The PDK used here is ASAP7 with modified .lib files: the timing, capacitance and power values were changed, while the .lef, .gds and wire RC files are unchanged. All results below are for the modified .lib, and differ from what the original PDK gives.

**config.mk**
```make
export PLATFORM = asap7
export DESIGN_NAME = dp_tap_ctrl
export DESIGN_NICKNAME = d
export VERILOG_FILES = /design/src/rtl/dp_tap_ctrl.sv
export SDC_FILE = /design/constraint.sdc
export NUM_CORES = 1
export LEC_CHECK = 0
export BC_NLDM_LIB_FILES = /design/modified/asap7sc7p5t_AO_RVT_FF_nldm_211120.lib /design/modified/asap7sc7p5t_INVBUF_RVT_FF_nldm_220122.lib /design/modified/asap7sc7p5t_OA_RVT_FF_nldm_211120.lib /design/modified/asap7sc7p5t_SIMPLE_RVT_FF_nldm_211120.lib /design/modified/asap7sc7p5t_SEQ_RVT_FF_nldm_220123.lib
export BUFFER_PORTS_ARGS = -buffer_cell BUFx4_ASAP7_75t_R
export CORE_MARGIN = 1.5
export CORE_UTILIZATION = 62
export CORNER = BC
export CTS_BUF_LIST = BUFx8_ASAP7_75t_R
export DETAILED_ROUTE_END_ITERATION = 12
export PLACE_DENSITY = 0.82
export RECOVER_POWER = 25
export SETUP_SLACK_MARGIN = 10.0
export SKIP_CTS_REPAIR_TIMING = 1
export SKIP_LAST_GASP = 1
export SLEW_MARGIN = 15
export SYNTH_ARGS = -nofsm -noshare
export SYNTH_HDL_FRONTEND = slang
export SYNTH_SLANG_ARGS = --single-unit
```
**constraint.sdc**
```tcl
# times in ps, capacitances in fF
create_clock -name iclk -period 280 [get_ports iclk]
set_clock_uncertainty 10 [all_clocks]
set_input_delay 70 -clock iclk [delete_from_list [all_inputs] [get_ports iclk]]
set_output_delay 70 -clock iclk [all_outputs]
set_load 1 [all_outputs]
```
**src/rtl/dp_tap_ctrl.sv**
```systemverilog
// IEEE 1149.1 TAP controller oversampled in the iclk domain; drives the boundary-scan
// chain controls and muxes IR/IDCODE/BYPASS/boundary data onto tdo.
`timescale 1ns/1ps
module dp_tap_ctrl #(
   parameter int unsigned          IR_WIDTH   = 4,
   parameter logic [IR_WIDTH-1:0]  EXTEST     = IR_WIDTH'(0),
   parameter logic [IR_WIDTH-1:0]  SAMPLE     = IR_WIDTH'(1),
   parameter logic [IR_WIDTH-1:0]  IDCODE     = IR_WIDTH'(2),
   parameter logic [31:0]          IDCODE_VAL = 32'h1000_0001
) (
   input  logic       iclk,
   input  logic       ireset,
   input  logic       tck,
   input  logic       tms,
   input  logic       tdi,
   output logic       tdo,
   output logic       tdo_en,
   input  logic       bsc_sdo,
   output logic       bsc_sdi,
   output logic       mode,
   output logic       shift_dr,
   output logic       clk_dr,
   output logic       update_dr,
   output logic [3:0] tap_state
);

   typedef enum logic [3:0] {
      TLR    = 4'd0,  RTI    = 4'd1,  SEL_DR = 4'd2,  CAP_DR = 4'd3,
      SH_DR  = 4'd4,  EX1_DR = 4'd5,  PA_DR  = 4'd6,  EX2_DR = 4'd7,
      UPD_DR = 4'd8,  SEL_IR = 4'd9,  CAP_IR = 4'd10, SH_IR  = 4'd11,
      EX1_IR = 4'd12, PA_IR  = 4'd13, EX2_IR = 4'd14, UPD_IR = 4'd15
   } tap_state_t;

   tap_state_t          state, state_d;
   logic                tck_s1, tck_s2, tck_s3;
   logic                tms_s1, tms_s2;
   logic                tdi_s1, tdi_s2;
   logic                tck_rise_q, tck_fall_q;
   logic                rise_c, fall_c;
   logic [IR_WIDTH-1:0] ir, ir_sh, ir_d;
   logic [31:0]         idcode_sh;
   logic                byp;
   logic                bnd_sel;

   // rise_c/fall_c are seen one cycle before tck_rise_q/tck_fall_q, so the chain
   // pulses are issued while the FSM still holds the state they belong to
   assign rise_c    = tck_s2 & ~tck_s3;
   assign fall_c    = ~tck_s2 & tck_s3;
   assign bnd_sel   = (ir == EXTEST) | (ir == SAMPLE);
   assign shift_dr  = bnd_sel & (state == SH_DR);
   assign bsc_sdi   = tdi_s2;
   assign tap_state = 4'(state);

   always_ff @(posedge iclk) begin
      if (ireset) state <= TLR;
      else        state <= state_d;
   end

   // next-state: standard 1149.1 graph, stepping only on the synced tck rise
   always_comb begin
      state_d = state;
      if (tck_rise_q) begin
         unique case (state)
            TLR:    state_d = tms_s2 ? TLR    : RTI;
            RTI:    state_d = tms_s2 ? SEL_DR : RTI;
            SEL_DR: state_d = tms_s2 ? SEL_IR : CAP_DR;
            CAP_DR: state_d = tms_s2 ? EX1_DR : SH_DR;
            SH_DR:  state_d = tms_s2 ? EX1_DR : SH_DR;
            EX1_DR: state_d = tms_s2 ? UPD_DR : PA_DR;
            PA_DR:  state_d = tms_s2 ? EX2_DR : PA_DR;
            EX2_DR: state_d = tms_s2 ? UPD_DR : SH_DR;
            UPD_DR: state_d = tms_s2 ? SEL_DR : RTI;
            SEL_IR: state_d = tms_s2 ? TLR    : CAP_IR;
            CAP_IR: state_d = tms_s2 ? EX1_IR : SH_IR;
            SH_IR:  state_d = tms_s2 ? EX1_IR : SH_IR;
            EX1_IR: state_d = tms_s2 ? UPD_IR : PA_IR;
            PA_IR:  state_d = tms_s2 ? EX2_IR : PA_IR;
            EX2_IR: state_d = tms_s2 ? UPD_IR : SH_IR;
            UPD_IR: state_d = tms_s2 ? SEL_DR : RTI;
            default: state_d = TLR;
         endcase
      end
   end

   always_comb begin
      ir_d = ir;
      if (state == TLR)                    ir_d = IDCODE;
      else if (tck_fall_q && state == UPD_IR) ir_d = ir_sh;
   end

   always_ff @(posedge iclk) begin
      if (ireset) begin
         tck_s1     <= 1'b0;
         tck_s2     <= 1'b0;
         tck_s3     <= 1'b0;
         tms_s1     <= 1'b0;
         tms_s2     <= 1'b0;
         tdi_s1     <= 1'b0;
         tdi_s2     <= 1'b0;
         tck_rise_q <= 1'b0;
         tck_fall_q <= 1'b0;
         clk_dr     <= 1'b0;
         update_dr  <= 1'b0;
         ir         <= IDCODE;
         ir_sh      <= '0;
         idcode_sh  <= '0;
         byp        <= 1'b0;
         mode       <= 1'b0;
         tdo        <= 1'b0;
         tdo_en     <= 1'b0;
      end else begin
         tck_s1     <= tck;
         tck_s2     <= tck_s1;
         tck_s3     <= tck_s2;
         tms_s1     <= tms;
         tms_s2     <= tms_s1;
         tdi_s1     <= tdi;
         tdi_s2     <= tdi_s1;
         tck_rise_q <= rise_c;
         tck_fall_q <= fall_c;
         clk_dr     <= rise_c & bnd_sel & ((state == CAP_DR) | (state == SH_DR));
         update_dr  <= fall_c & bnd_sel & (state == UPD_DR);
         ir         <= ir_d;
         mode       <= (ir_d == EXTEST);

         if (tck_rise_q) begin
            unique case (state)
               CAP_IR: ir_sh <= IR_WIDTH'(1);
               SH_IR:  ir_sh <= {tdi_s2, ir_sh[IR_WIDTH-1:1]};
               CAP_DR: begin
                  idcode_sh <= IDCODE_VAL;
                  byp       <= 1'b0;
               end
               SH_DR: begin
                  idcode_sh <= {tdi_s2, idcode_sh[31:1]};
                  byp       <= tdi_s2;
               end
               default: ;
            endcase
         end

         // tdo launches on the falling tck so the host samples it on the next rise
         if (tck_fall_q) begin
            unique case (state)
               SH_IR: begin
                  tdo    <= ir_sh[0];
                  tdo_en <= 1'b1;
               end
               SH_DR: begin
                  tdo    <= bnd_sel ? bsc_sdo : ((ir == IDCODE) ? idcode_sh[0] : byp);
                  tdo_en <= 1'b1;
               end
               default: begin
                  tdo    <= 1'b0;
                  tdo_en <= 1'b0;
               end
            endcase
         end
      end
   end

endmodule

```
**asap7_excerpts/config.mk**
```make
# Some lines of asap7/config.mk
# A value set with ?= is a default, which the design's own settings replace.
export DONT_USE_CELLS          = *x1p*_ASAP7* *xp*_ASAP7*
export DONT_USE_CELLS          += SDF* ICG*
export PLACE_DENSITY ?= 0.60
export MIN_ROUTING_LAYER       ?= M2
export MIN_CLK_ROUTING_LAYER   ?= M4
export MAX_ROUTING_LAYER       ?= M7
```
**asap7_excerpts/tech.lef**
```lef
# Some lines of asap7/lef/asap7_tech_1x_201209.lef
LAYER M2
  TYPE ROUTING ;
  DIRECTION HORIZONTAL ;
  WIDTH 0.018 ;
  PITCH 0.045 0.036 ;
END M2
LAYER M3
  TYPE ROUTING ;
  DIRECTION VERTICAL ;
  PITCH 0.036 ;
  WIDTH 0.018 ;
END M3
LAYER M4
  TYPE ROUTING ;
  DIRECTION HORIZONTAL ;
  PITCH 0.048 ;
  WIDTH 0.024 ;
END M4
LAYER M5
  TYPE ROUTING ;
  DIRECTION VERTICAL ;
  PITCH 0.048 ;
  WIDTH 0.024 ;
END M5
LAYER M6
  TYPE ROUTING ;
  DIRECTION HORIZONTAL ;
  PITCH 0.064 ;
  WIDTH 0.032 ;
END M6
LAYER M7
  TYPE ROUTING ;
  DIRECTION VERTICAL ;
  PITCH 0.064 ;
  WIDTH 0.032 ;
  TYPE ROUTING ;
  DIRECTION VERTICAL ;
END M7
# Some lines of asap7/lef/asap7sc7p5t_28_R_1x_220121a.lef
SITE asap7sc7p5t
  CLASS CORE ;
  SIZE 0.054 BY 0.270 ;
END asap7sc7p5t
```
**asap7_excerpts/setRC.tcl**
```tcl
# Some lines of asap7/setRC.tcl
# Resistance in kohm and capacitance in fF, per um of wire. Final timing uses extracted values instead.
set_layer_rc -layer M2 -resistance 4.62311E-02 -capacitance 1.84542E-01
set_layer_rc -layer M3 -resistance 3.63251E-02 -capacitance 1.53955E-01
set_layer_rc -layer M4 -resistance 2.03083E-02 -capacitance 1.89434E-01
set_layer_rc -layer M5 -resistance 1.93005E-02 -capacitance 1.71593E-01
set_layer_rc -layer M6 -resistance 1.18619E-02 -capacitance 1.76146E-01
set_layer_rc -layer M7 -resistance 1.25311E-02 -capacitance 1.47030E-01
set_wire_rc -signal -resistance 3.23151E-02 -capacitance 1.73323E-01
set_wire_rc -clock -resistance 5.13971E-02 -capacitance 1.44549E-01
```
**asap7_excerpts/modified/cells.lib**
```liberty
/* modified .lib: these are not the original PDK's values */
/* An excerpt, not the whole library; the values are the modified ones that the flow read. It holds,
   for a selection of cell families, the type with the most total area after synthesis of run 1. It
   also covers part of the worst setup path after synthesis of run 1. Some of that path's arcs have
   their delay table, with only the index points near the path's slews and loads. The other tables
   are samples, cut to their first index points. Units and nominal conditions, the same in each
   file, are given once. Other cells, attributes and tables are omitted. */
/* /design/modified/asap7sc7p5t_AO_RVT_FF_nldm_211120.lib (modified) */
library (asap7sc7p5t_AO_RVT_FF_nldm_211120) {
  delay_model : table_lookup;
  capacitive_load_unit (1,ff);
  leakage_power_unit : "1pW";
  time_unit : "1ps";
  voltage_unit : "1V";
  input_threshold_pct_fall : 50;
  input_threshold_pct_rise : 50;
  nom_voltage : 0.77;
  output_threshold_pct_fall : 50;
  output_threshold_pct_rise : 50;
  slew_lower_threshold_pct_fall : 10;
  slew_lower_threshold_pct_rise : 10;
  slew_upper_threshold_pct_fall : 90;
  slew_upper_threshold_pct_rise : 90;
  lu_table_template (delay_template_7x7_x1) {
    variable_1 : input_net_transition;
    variable_2 : total_output_net_capacitance;
  }
  power_lut_template (power_template_7x7_x1) {
    variable_1 : input_transition_time;
    variable_2 : total_output_net_capacitance;
  }
  cell (AO32x1_ASAP7_75t_R) {
    area : 0.11664;
    leakage_power () {
      value : 85.1018;
    }
    pin (Y) {
      direction : output;
      function : "(A1 * A2 * A3) + (B1 * B2)";
      max_capacitance : 46.08;
      timing () {
        related_pin : "A1";
        timing_sense : positive_unate;
        timing_type : combinational;
        cell_rise (delay_template_7x7_x1) {
          index_1 ("5, 10");
          index_2 ("0.72, 1.44");
          values ( \
            "24.3556, 28.2425", \
            "26.3222, 30.2006" \
          );
        }
      }
      internal_power () {
        related_pin : "B2";
        when : "(!A1 * !A2 * !A3 * B1)";
        rise_power (power_template_7x7_x1) {
          index_1 ("5, 10, 20");
          index_2 ("0.72, 1.44, 2.88");
          values ( \
            "0.100198, 0.103843, 0.107979", \
            "0.0973465, 0.100737, 0.104842", \
            "0.0945575, 0.0957934, 0.10046" \
          );
        }
      }
    }
    pin (A1) {
      direction : input;
      capacitance : 0.444746;
    }
    pin (A2) {
      direction : input;
      capacitance : 0.37579;
    }
    pin (A3) {
      direction : input;
      capacitance : 0.413958;
    }
    pin (B1) {
      direction : input;
      capacitance : 0.388727;
    }
    pin (B2) {
      direction : input;
      capacitance : 0.354471;
    }
  }
}
/* /design/modified/asap7sc7p5t_INVBUF_RVT_FF_nldm_220122.lib (modified) */
library (asap7sc7p5t_INVBUF_RVT_FF_nldm_211120) {
  lu_table_template (delay_template_7x7_x1) {
    variable_1 : input_net_transition;
    variable_2 : total_output_net_capacitance;
  }
  power_lut_template (power_template_7x7_x1) {
    variable_1 : input_transition_time;
    variable_2 : total_output_net_capacitance;
  }
  cell (BUFx2_ASAP7_75t_R) {
    area : 0.0729;
    leakage_power () {
      value : 108.723;
    }
    pin (Y) {
      direction : output;
      function : "A";
      max_capacitance : 92.16;
      timing () {
        related_pin : "A";
        timing_sense : positive_unate;
        timing_type : combinational;
        cell_rise (delay_template_7x7_x1) {
          index_1 ("20, 40");
          index_2 ("2.88, 5.76, 11.52");
          values ( \
            "25.2203, 30.5414, 40.6262", \
            "30.1392, 35.4779, 45.6589" \
          );
        }
      }
      internal_power () {
        related_pin : "A";
        rise_power (power_template_7x7_x1) {
          index_1 ("5, 10, 20");
          index_2 ("1.44, 2.88");
          values ( \
            "0.166727, 0.174336", \
            "0.161737, 0.168362", \
            "0.157499, 0.162128" \
          );
        }
      }
    }
    pin (A) {
      direction : input;
      capacitance : 0.386618;
    }
  }
  cell (BUFx3_ASAP7_75t_R) {
    area : 0.08748;
    pin (Y) {
      direction : output;
      function : "A";
      max_capacitance : 92.16;
      timing () {
        related_pin : "A";
        timing_sense : positive_unate;
        timing_type : combinational;
        cell_rise (delay_template_7x7_x1) {
          index_1 ("10, 20, 40");
          index_2 ("2.88, 5.76");
          values ( \
            "19.2109, 22.9637", \
            "22.7435, 26.5127", \
            "27.4671, 31.2787" \
          );
        }
      }
    }
    pin (A) {
      direction : input;
      capacitance : 0.464654;
    }
  }
  cell (INVx1_ASAP7_75t_R) {
    area : 0.04374;
    leakage_power () {
      value : 34.8993;
    }
    pin (Y) {
      direction : output;
      function : "!A";
      max_capacitance : 46.08;
      timing () {
        related_pin : "A";
        timing_sense : negative_unate;
        timing_type : combinational;
        cell_rise (delay_template_7x7_x1) {
          index_1 ("5, 10");
          index_2 ("0.72, 1.44");
          values ( \
            "6.8984, 9.52142", \
            "8.86151, 11.755" \
          );
        }
      }
    }
    pin (A) {
      direction : input;
      capacitance : 0.478601;
    }
  }
}
/* /design/modified/asap7sc7p5t_OA_RVT_FF_nldm_211120.lib (modified) */
library (asap7sc7p5t_OA_RVT_FF_nldm_211120) {
  lu_table_template (delay_template_7x7_x1) {
    variable_1 : input_net_transition;
    variable_2 : total_output_net_capacitance;
  }
  cell (OA211x2_ASAP7_75t_R) {
    area : 0.11664;
    leakage_power () {
      value : 110.969;
    }
    pin (Y) {
      direction : output;
      function : "(A1 * B * C) + (A2 * B * C)";
      max_capacitance : 92.16;
      timing () {
        related_pin : "A1";
        timing_sense : positive_unate;
        timing_type : combinational;
        cell_rise (delay_template_7x7_x1) {
          index_1 ("5, 10, 20");
          index_2 ("1.44, 2.88, 5.76");
          values ( \
            "28.2641, 32.4755, 39.4311", \
            "30.3369, 34.4085, 41.3976", \
            "34.3277, 38.4982, 45.4609" \
          );
        }
      }
    }
    pin (A1) {
      direction : input;
      capacitance : 0.378816;
    }
    pin (A2) {
      direction : input;
      capacitance : 0.399293;
    }
    pin (B) {
      direction : input;
      capacitance : 0.305912;
    }
    pin (C) {
      direction : input;
      capacitance : 0.313083;
    }
  }
}
/* /design/modified/asap7sc7p5t_SIMPLE_RVT_FF_nldm_211120.lib (modified) */
library (asap7sc7p5t_SIMPLE_RVT_FF_nldm_250407) {
  lu_table_template (delay_template_7x7) {
    variable_1 : input_net_transition;
    variable_2 : total_output_net_capacitance;
  }
  cell (AND2x2_ASAP7_75t_R) {
    area : 0.08748;
    cell_leakage_power : 101.442;
    leakage_power () {
      value : 101.442;
    }
    pin (Y) {
      direction : output;
      function : "(A * B)";
      max_capacitance : 92.16;
      timing () {
        related_pin : "B";
        timing_sense : positive_unate;
        timing_type : combinational;
        cell_rise (delay_template_7x7) {
          index_1 ("10, 20");
          index_2 ("1.44, 2.88");
          values ( \
            "26.0921, 30.1679", \
            "30.4386, 34.5123" \
          );
        }
      }
    }
    pin (A) {
      direction : input;
      capacitance : 0.441111;
    }
    pin (B) {
      direction : input;
      capacitance : 0.450069;
    }
  }
  cell (AND4x2_ASAP7_75t_R) {
    area : 0.11664;
    pin (Y) {
      direction : output;
      function : "(A * B * C * D)";
      max_capacitance : 92.16;
      timing () {
        related_pin : "B";
        timing_sense : positive_unate;
        timing_type : combinational;
        cell_rise (delay_template_7x7) {
          index_1 ("10, 20, 40");
          index_2 ("1.44, 2.88, 5.76");
          values ( \
            "42.4263, 47.76, 56.4379", \
            "45.706, 51.0298, 59.7002", \
            "51.8174, 57.2412, 66.0064" \
          );
        }
      }
    }
    pin (A) {
      direction : input;
      capacitance : 0.512341;
    }
    pin (B) {
      direction : input;
      capacitance : 0.478641;
    }
    pin (C) {
      direction : input;
      capacitance : 0.476866;
    }
    pin (D) {
      direction : input;
      capacitance : 0.490696;
    }
  }
  cell (NAND2x1_ASAP7_75t_R) {
    area : 0.08748;
    cell_leakage_power : 76.6739;
    leakage_power () {
      value : 76.6739;
    }
    pin (Y) {
      direction : output;
      function : "(!A) + (!B)";
      max_capacitance : 46.08;
      timing () {
        related_pin : "A";
        timing_sense : negative_unate;
        timing_type : combinational;
        cell_rise (delay_template_7x7) {
          index_1 ("5, 10");
          index_2 ("0.72, 1.44, 2.88");
          values ( \
            "9.61613, 12.0989, 16.9251", \
            "11.6485, 14.1462, 19.0052" \
          );
        }
      }
    }
    pin (A) {
      direction : input;
      capacitance : 0.722917;
    }
    pin (B) {
      direction : input;
      capacitance : 0.723969;
    }
  }
  cell (NOR2x1_ASAP7_75t_R) {
    area : 0.08748;
    cell_leakage_power : 61.4697;
    leakage_power () {
      value : 61.4697;
    }
    pin (Y) {
      direction : output;
      function : "(!A * !B)";
      max_capacitance : 46.08;
      timing () {
        related_pin : "A";
        timing_sense : negative_unate;
        timing_type : combinational;
        cell_rise (delay_template_7x7) {
          index_1 ("5, 10, 20");
          index_2 ("0.72, 1.44");
          values ( \
            "7.00172, 8.95111", \
            "8.25938, 10.271", \
            "9.87965, 12.278" \
          );
        }
      }
    }
    pin (A) {
      direction : input;
      capacitance : 0.969602;
    }
    pin (B) {
      direction : input;
      capacitance : 0.982729;
    }
  }
  cell (OR3x1_ASAP7_75t_R) {
    area : 0.08748;
    cell_leakage_power : 96.8329;
    leakage_power () {
      value : 96.8329;
    }
    pin (Y) {
      direction : output;
      function : "(A) + (B) + (C)";
      max_capacitance : 46.08;
      timing () {
        related_pin : "A";
        timing_sense : positive_unate;
        timing_type : combinational;
        cell_rise (delay_template_7x7) {
          index_1 ("5, 10");
          index_2 ("0.72, 1.44");
          values ( \
            "10.4848, 12.6694", \
            "11.9618, 14.1492" \
          );
        }
      }
    }
    pin (A) {
      direction : input;
      capacitance : 0.614473;
    }
    pin (B) {
      direction : input;
      capacitance : 0.576396;
    }
    pin (C) {
      direction : input;
      capacitance : 0.607492;
    }
  }
  cell (XOR2x2_ASAP7_75t_R) {
    area : 0.16038;
    cell_leakage_power : 119.867;
    leakage_power () {
      value : 119.867;
    }
    pin (Y) {
      direction : output;
      function : "(A * !B) + (!A * B)";
      max_capacitance : 92.16;
      timing () {
        related_pin : "A";
        timing_sense : non_unate;
        timing_type : combinational;
        cell_rise (delay_template_7x7) {
          index_1 ("5, 10, 20");
          index_2 ("1.44, 2.88, 5.76");
          values ( \
            "24.6444, 27.4026, 32.0978", \
            "26.2099, 28.9724, 33.6667", \
            "28.9324, 31.6973, 36.3945" \
          );
        }
      }
    }
    pin (A) {
      direction : input;
      capacitance : 1.00578;
    }
    pin (B) {
      direction : input;
      capacitance : 1.09256;
    }
  }
}
/* /design/modified/asap7sc7p5t_SEQ_RVT_FF_nldm_220123.lib (modified) */
library (asap7sc7p5t_SEQ_RVT_FF_nldm_220123) {
  lu_table_template (delay_template_7x7) {
    variable_1 : input_net_transition;
    variable_2 : total_output_net_capacitance;
  }
  power_lut_template (passive_power_template_7x1) {
    variable_1 : input_transition_time;
  }
  cell (DFFHQNx1_ASAP7_75t_R) {
    area : 0.2916;
    leakage_power () {
      value : 117.544;
    }
    pin (QN) {
      direction : output;
      function : "IQN";
      max_capacitance : 46.08;
      timing () {
        related_pin : "CLK";
        timing_sense : non_unate;
        timing_type : rising_edge;
        cell_rise (delay_template_7x7) {
          index_1 ("5, 10");
          index_2 ("1.44, 2.88, 5.76");
          values ( \
            "38.9405, 44.6595, 54.232", \
            "40.5503, 46.2758, 55.8698" \
          );
        }
      }
    }
    pin (CLK) {
      direction : input;
      capacitance : 0.50113;
      internal_power () {
        when : "(!D * !QN)";
        fall_power (passive_power_template_7x1) {
          index_1 ("5, 10, 20");
          values ( \
            "0.678842, 0.673363, 0.668486" \
          );
        }
      }
    }
    pin (D) {
      direction : input;
      capacitance : 0.596496;
    }
    ff (IQN,IQNN) {
      clocked_on : "CLK";
      next_state : "!D";
    }
  }
}
```
(results with the modified .lib)
# Word level (Yosys, flattened, before mapping)

Cells that the tools add are included.

Register bits: 59
Word-level logic and storage cells: 81
Output and inout bits: 11

Muxes and demuxes: 22
Reductions and logical operators: 12
Bitwise gates (word level): 11
Equality and inequality tests: 17

Operators with widths:

| cell               | count |
|---|---|
| $pmux 32 s2        | 1 |
| $pmux 4 s12        | 1 |
| $eq 4x4->1 const B | 8 |
| $mux 4             | 6 |
| $eq 4x3->1 const B | 4 |
| $eq 4x2->1 const B | 3 |
| $logic_not 4->1    | 3 |
| $eq 4x1->1 const B | 2 |
| $pmux 4 s2         | 1 |
| $and 1x1->1        | 7 |
| $mux 1             | 6 |
| $mux 2             | 3 |
| $mux 3             | 2 |
| $reduce_or 2->1    | 3 |
| $pmux 1 s2         | 2 |
| $reduce_and 2->1   | 2 |
| $reduce_bool 2->1  | 2 |
| $reduce_or 3->1    | 1 |
| $not 1->1          | 2 |
| $or 1x1->1         | 2 |
| $logic_and 1x1->1  | 1 |

# Longest topological paths before layout

Gate-level depths: netlist of run 1.

Word-level depth: 5
Gate-level depth with buffers: 7

# Worst setup path after synthesis of run 1

No wires, ideal clock.

Path kind: register -> output
Start: reg state[1] (netlist: tap_state[1])
End: out shift_dr
Path slack: 13.6 ps
Path buffers: 2
Required time: 200.0 ps
Stages on the path, launching flop included: 5
Data arrival time: 186.4 ps
Cells stage by stage: DFFHQNx1 -> BUFx3 -> AND4x2 -> BUFx2 -> AND2x2

Cells in the longest elaborated chain, start to end: 2

RTL lines:

| item                     | RTL line | RTL |
|---|---|---|
| start: declaration       | 34       | `tap_state_t state, state_d;` |
| start signal: assignment | 56       | `else state <= state_d;` |
| $eq 4x3->1               | 50       | `assign shift_dr = bnd_sel & (state == SH_DR);` |
| $and 1x1->1              | 50       |  |
| end: declaration         | 21       | `output logic shift_dr,` |

No other way between the ends.

# Worst setup path after layout of run 1

Start: reg state[2] (netlist: tap_state[2])
End: out shift_dr

Same word-level chain as after synthesis.

# The excerpt's cells in the synthesized netlist of run 1

Instances and area:

| cell type        | count | total area (µm²) |
|---|---|---|
| DFFHQNx1         | 58    | 16.913 |
| AO32x1           | 33    | 3.849 |
| BUFx2            | 50    | 3.645 |
| NOR2x1           | 36    | 3.149 |
| NAND2x1          | 13    | 1.137 |
| INVx1            | 22    | 0.962 |
| OA211x2          | 8     | 0.933 |
| AND2x2           | 10    | 0.875 |
| BUFx3            | 9     | 0.787 |
| OR3x1            | 6     | 0.525 |
| XOR2x2           | 1     | 0.160 |
| AND4x2           | 1     | 0.117 |
| other types (17) | 50    | 5.584 |
| total            | 297   | 38.637 |

# Worst setup path after synthesis of run 1, arc by arc

No wires, ideal clock.

Path kind: register -> output
Launch clock arrival: 0.0 ps

Arcs:

| cell type | arc       | edge in and out | input slew (ps) | fanout | load capacitance (fF) | arc delay (ps) |
|---|---|---|---|---|---|---|
| DFFHQNx1  | CLK -> QN | rise -> rise    | 0.0             | 5      | 3.16                  | 44.0 |
| BUFx3     | A -> Y    | rise -> rise    | 28.8            | 10     | 5.27                  | 28.0 |
| AND4x2    | B -> Y    | rise -> rise    | 18.4            | 10     | 4.35                  | 55.0 |
| BUFx2     | A -> Y    | rise -> rise    | 34.2            | 10     | 3.83                  | 30.5 |
| AND2x2    | B -> Y    | rise -> rise    | 19.6            | 1      | 1.00                  | 29.0 |

Data arrival time: 186.4 ps
Required time: 200.0 ps
Path slack: 13.6 ps

(results with the modified .lib)
==> impl_metrics.ini, run 1 <==
[run_status]
status = finished clean

[worst_hold_path]
hp-class = reg -> reg

[worst_setup_path]
worstSetupPathType = reg -> out
cp_slowest_cell = DFFHQNx1
crit_chain = INVx8 -> AND4x2 -> AND2x4 -> BUFx6f
cp-start-kind = register
cpPeakStageDelay_ps = 50
cp_top_family = simple AND/OR/NAND/NOR gates
path_max_fanout = 4
critPathArrivalTime_ps = 198
critPathBufInv = 2
endpoint_kind = output pin
cp.required_ps = 200

[routing]
avgRoutedWirePerCell_um = 1.66
dr.first_iter.drc_count = 125
post-route-drc-count = 0
first_pass_iters = 4
vias_per_cell = 6.90
vias = 2331
wl_um = 562
ant_nets = 0

[pwr]
p_comb_frac = 0.039
sequentialPowerShare = 0.539
peakVddDrop_mv = 3.07
switching_share = 0.238
p_leak_nw = 25.3
p_sw_uw = 130
power.total_uw = 548
powerDensity_nw_per_um2 = 13500
clkPwrFrac = 0.422
p_int_uw = 418

[place]
dp_hpwl_um = 371
place.port_buffers = 16
gp_congestion = 0.532
dp_cells = 320

[grt]
grt_pass1_wl_um = 927
grt_use_total = 0.0596
grt_pass1_vias = 2123
grt_max_degree = 33
global_route.overflow_total = 0

[sta]
period_needed_ps = 278
worst_pin_slew_ps = 113
slew_headroom = 0.647
fin_tns_setup_ps = 0
finalHoldViolCount = 0
max_freq_mhz = 3600
timing.hold.ws_ps = 23.9
period_share = 0.993
slew_viol_final = 0
finalSetupViolations = 0
rsz0062_at_grt = yes

[synth]
seq_area_frac_synth = 0.438
synth_area_um2 = 38.6
yosys_warnings = 1
synth_top_area_cell = DFFHQNx1
synth_area_leaders = DFFHQNx1 44%, AO32x1 10%, BUFx2 9.4%
ys_seq_elements = 58
synth_top_area_frac = 0.438
syn-num-nets = 303
synth_cell_types = 29
postSynthCellCount = 297
postSynthAreaPerCell_um2 = 0.130

[layout]
multiInputGateArea_um2 = 15.9
fin_util = 0.686
drive_gt1_frac = 0.277
fin_cells = 338
nFillCells = 282
diodes = 0
area_growth_syn_to_layout_pct = 5.17
nNetsFinal = 283
seq_area_um2 = 16.9

[die]
num_io_pins = 17
start_util = 0.653
chipWidth_um = 10.9
die_h_um = 10.9
die_area_um2 = 119
core_um2 = 59.2
core.rowCount = 28

[clocking]
clkTransAtPathRegs_ps = 13
root_buffer = BUFx8
clk_latency_ps = 49
cts_buffers = 9
cts_buffer_depth = 2
htree_num_levels = 3
clock_sinks = 58
cts_tree = done

[run]
maxCapViolCount = 0
[cells in the mapped netlist (all sizes together)]
library cell	instances
AO22	1
AOI221	2
OR2	3
AO21	7
NAND2	13
AOI211	3
AND4	8
INV	26
XOR2	1
AO32	33
AND2	11
OA21	5
OR3	6
OR4	2
AND5	1
DFFHQN	58
OR5	3
NOR2	36
AND3	5
OA211	8
OAI22	4
OAI21	1
BUF	60
[cells in the final DEF, fill, tap and decap left out, drive strengths merged, types with 6 or more instances in the layout]
cell type / synthesis / routed
AND2: 11 / 11
AND4: 8 / 8
AO21: 7 / 7
AO32: 33 / 33
BUF: 60 / 38
DFFHQN: 58 / 58
INV: 26 / 33
NAND2: 13 / 13
NOR2: 36 / 36
OA211: 8 / 8
OR3: 6 / 6
[through the flow]
stage / setup WS, ps / area [µm²]
floorplan: 13.6 / 38.6
global placement: 34.4 / 38.3
detailed placement: 36.1 / 38.3
CTS: -9.83 / 40.4
global route: -4.07 / 40.6
finish: 1.91 / 40.6
[area by class of cell]
class                           instances  share of cell area
Clock buffer                            9              0.0388
Timing Repair Buffer                   29              0.0682
Tap cell                               56              0.0402
Multi-Input combinational cell        153               0.392
Clock inverter                          7              0.0133
Sequential cell                        58               0.417
Inverter                               26              0.0312
[power groups by stage]
stage	sequential (mW)	clock, mW	combinational, mW
floorplan	0.304	0	0.0179
global placement	0.305	0	0.0213
detailed placement	0.305	0	0.0214
CTS	0.295	0.235	0.0215
global route	0.295	0.246	0.0223
finish	0.295	0.231	0.0213
[path summary, 6_finish.rpt]
path                                   from                          to  slack (ps)  cells past startpoint
hold / removal            tms_s1$_SDFF_PP0_           tms_s2$_SDFF_PP0_          24                      1
setup reg to reg  tap_state[1]$_SDFFE_PP0P_  idcode_sh[30]$_SDFFE_PP0P_          29                      6
hold reg to reg           tms_s1$_SDFF_PP0_           tms_s2$_SDFF_PP0_          24                      1
setup / recovery  tap_state[2]$_SDFFE_PP0P_                    shift_dr           2                      4
[registers in the layout, summed over array words and instances (netlist names), 4 cells and up]
signal,cells
ir,4
idcode_sh,32
tap_state,4
ir_sh,4
[logic make-up after synthesis]
logic type,count (synthesis),synth area share
buffers and inverters,86,0.152
xor gates and xnor gates,1,0.00415
and+or+nand+nor,88,0.208
DFF,58,0.438
AOI/OAI and AO/OA,64,0.198
[per-layer routing]
layer / vias to the layer above / wire length [µm] / GRT usage
M1: 961 / - / -
M2: 1238 / 226 / 0.137
M3: 114 / 268 / 0.105
M4: 18 / 53 / 0.0286
M5: 0 / 14 / 0.0216
M6: 0 / 0 / 0
M7: - / 0 / 0
(Power assumes the default switching activity.)
==> run 2, diff against run 1 <==
--- a/config.mk
+++ b/config.mk
@@ -7,5 +7,5 @@
 export LEC_CHECK = 0
 export BC_NLDM_LIB_FILES = /design/modified/asap7sc7p5t_AO_RVT_FF_nldm_211120.lib /design/modified/asap7sc7p5t_INVBUF_RVT_FF_nldm_220122.lib /design/modified/asap7sc7p5t_OA_RVT_FF_nldm_211120.lib /design/modified/asap7sc7p5t_SIMPLE_RVT_FF_nldm_211120.lib /design/modified/asap7sc7p5t_SEQ_RVT_FF_nldm_220123.lib
-export BUFFER_PORTS_ARGS = -buffer_cell BUFx4_ASAP7_75t_R
+export BUFFER_PORTS_ARGS = -buffer_cell BUFx2_ASAP7_75t_R
 export CORE_MARGIN = 1.5
 export CORE_UTILIZATION = 62
@@ -13,4 +13,5 @@
 export CTS_BUF_LIST = BUFx8_ASAP7_75t_R
 export DETAILED_ROUTE_END_ITERATION = 12
+export GPL_ROUTABILITY_DRIVEN = 0
 export PLACE_DENSITY = 0.82
 export RECOVER_POWER = 25
--- a/constraint.sdc
+++ b/constraint.sdc
@@ -4,3 +4,3 @@
 set_input_delay 70 -clock iclk [delete_from_list [all_inputs] [get_ports iclk]]
 set_output_delay 70 -clock iclk [all_outputs]
-set_load 1 [all_outputs]
+set_load 0.5 [all_outputs]
(results with the modified .lib)
==> impl_metrics.ini, run 2 (synthesized netlist as in run 1, its figures left out) <==
[die]
core_um2 = 59.2
chipWidth_um = 10.9
start_util = 0.653
num_io_pins = 17
die_h_um = 10.9
core.rowCount = 28
die_area_um2 = 119

[run]
maxCapViolCount = 0

[routing]
vias = 2364
dr.first_iter.drc_count = 158
avgRoutedWirePerCell_um = 1.67
wl_um = 566
vias_per_cell = 6.99
first_pass_iters = 6
ant_nets = 0
post-route-drc-count = 0

[sta]
slew_viol_final = 0
max_freq_mhz = 3580
period_needed_ps = 279
fin_tns_setup_ps = 0
worst_pin_slew_ps = 84.8
rsz0062_at_grt = yes
finalSetupViolations = 0
finalHoldViolCount = 0
slew_headroom = 0.735
period_share = 0.998

[pwr]
peakVddDrop_mv = 2.76
switching_share = 0.229
p_leak_nw = 24.8
p_int_uw = 413
powerDensity_nw_per_um2 = 13300
clkPwrFrac = 0.411
sequentialPowerShare = 0.552
p_sw_uw = 123
p_comb_frac = 0.037

[layout]
largest_reg_flops = 32
nFillCells = 299
drive_gt1_frac = 0.273
nNetsFinal = 284
mostFrequentLayoutCell = DFFHQNx1
fin_util = 0.679
layout_common_cells = 57 x DFFHQNx1, 36 x NOR2x1, 33 x AO32x1, 24 x INVx1, 17 x BUFx2
seq_area_um2 = 16.9
area_growth_syn_to_layout_pct = 4.08
regMostFlops = idcode_sh
diodes = 0
multiInputGateArea_um2 = 15.9

[worst_setup_path]
regToRegSetupSlack_ps = 31
rr_worst_depth = 6
path_max_fanout = 3
cp-start-kind = register
cp.required_ps = 200
endpoint_kind = output pin
worstSetupPathType = reg -> out
critPathArrivalTime_ps = 199

[place]
dp_hpwl_um = 374
place.port_buffers = 16

[clocking]
clkTransAtPathRegs_ps = 13
htree_num_levels = 3
cts_buffer_depth = 2
root_buffer = BUFx8
cts_tree = done
clock_sinks = 58
cts_buffers = 9
clk_latency_ps = 49

[grt]
global_route.overflow_total = 0
grt_use_total = 0.0603
grt_max_degree = 33
grt_pass1_vias = 2143
grt_pass1_wl_um = 948

[worst_hold_path]
hold_depth = 1
hp-class = reg -> reg

[run_status]
status = finished clean
[run 2: area by class of cell]
class / count / area share
Clock buffer: 9 / 0.0392
Clock inverter: 6 / 0.00943
Inverter: 26 / 0.0319
Multi-Input combinational cell: 153 / 0.396
Sequential cell: 58 / 0.421
Tap cell: 56 / 0.0406
Timing Repair Buffer: 30 / 0.0620
[run 2: final timing paths]
path	startpoint	endpoint
max	tap_state[2]$_SDFFE_PP0P_	shift_dr
min	tck_s1$_SDFF_PP0_	tck_s2$_SDFF_PP0_
max reg2reg	tap_state[1]$_SDFFE_PP0P_	idcode_sh[27]$_SDFFE_PP0P_
min reg2reg	tck_s1$_SDFF_PP0_	tck_s2$_SDFF_PP0_
[run 2: layer usage]
metal | global-route usage | wire length [µm] | up-vias
M2 | 0.137 | 222 | 1273
M5 | 0.0233 | 15 | 0
M4 | 0.0246 | 48 | 16
M3 | 0.110 | 279 | 113
M6 | 0 | 0 | 0
M1 | - | - | 962
M7 | 0 | 0 | -
[run 2: power by group through the flow]
stage          registers, mW  logic, mW  clock network [mW]
2_1_floorplan          0.304     0.0177                   0
3_3_place_gp           0.305     0.0196                   0
3_5_place_dp           0.305     0.0197                   0
4_1_cts                0.296     0.0198               0.222
5_1_grt                0.296     0.0207               0.232
6_report               0.296     0.0196               0.220
[run 2: worst max-delay path, cell delays in order (launching register included)]
cell and delay [ps]:
DFFHQNx1 50, INVx8 11, AND4x2 45, AND2x4 28, BUFx6f 16
[run 2: stage by stage]
step	hold WS, ps	total power [mW]	instances	area [µm²]	worst slack [ps]
4_1_cts	24.7	0.537	334	39.7	-6.53
3_3_place_gp	24.2	0.325	319	37.8	35.6
6_report	24.1	0.536	338	40.2	0.516
5_1_grt	25.4	0.549	338	40.2	-3.55
3_5_place_dp	24.4	0.325	319	37.8	32.0
2_1_floorplan	23.8	0.321	297	38.6	15.0
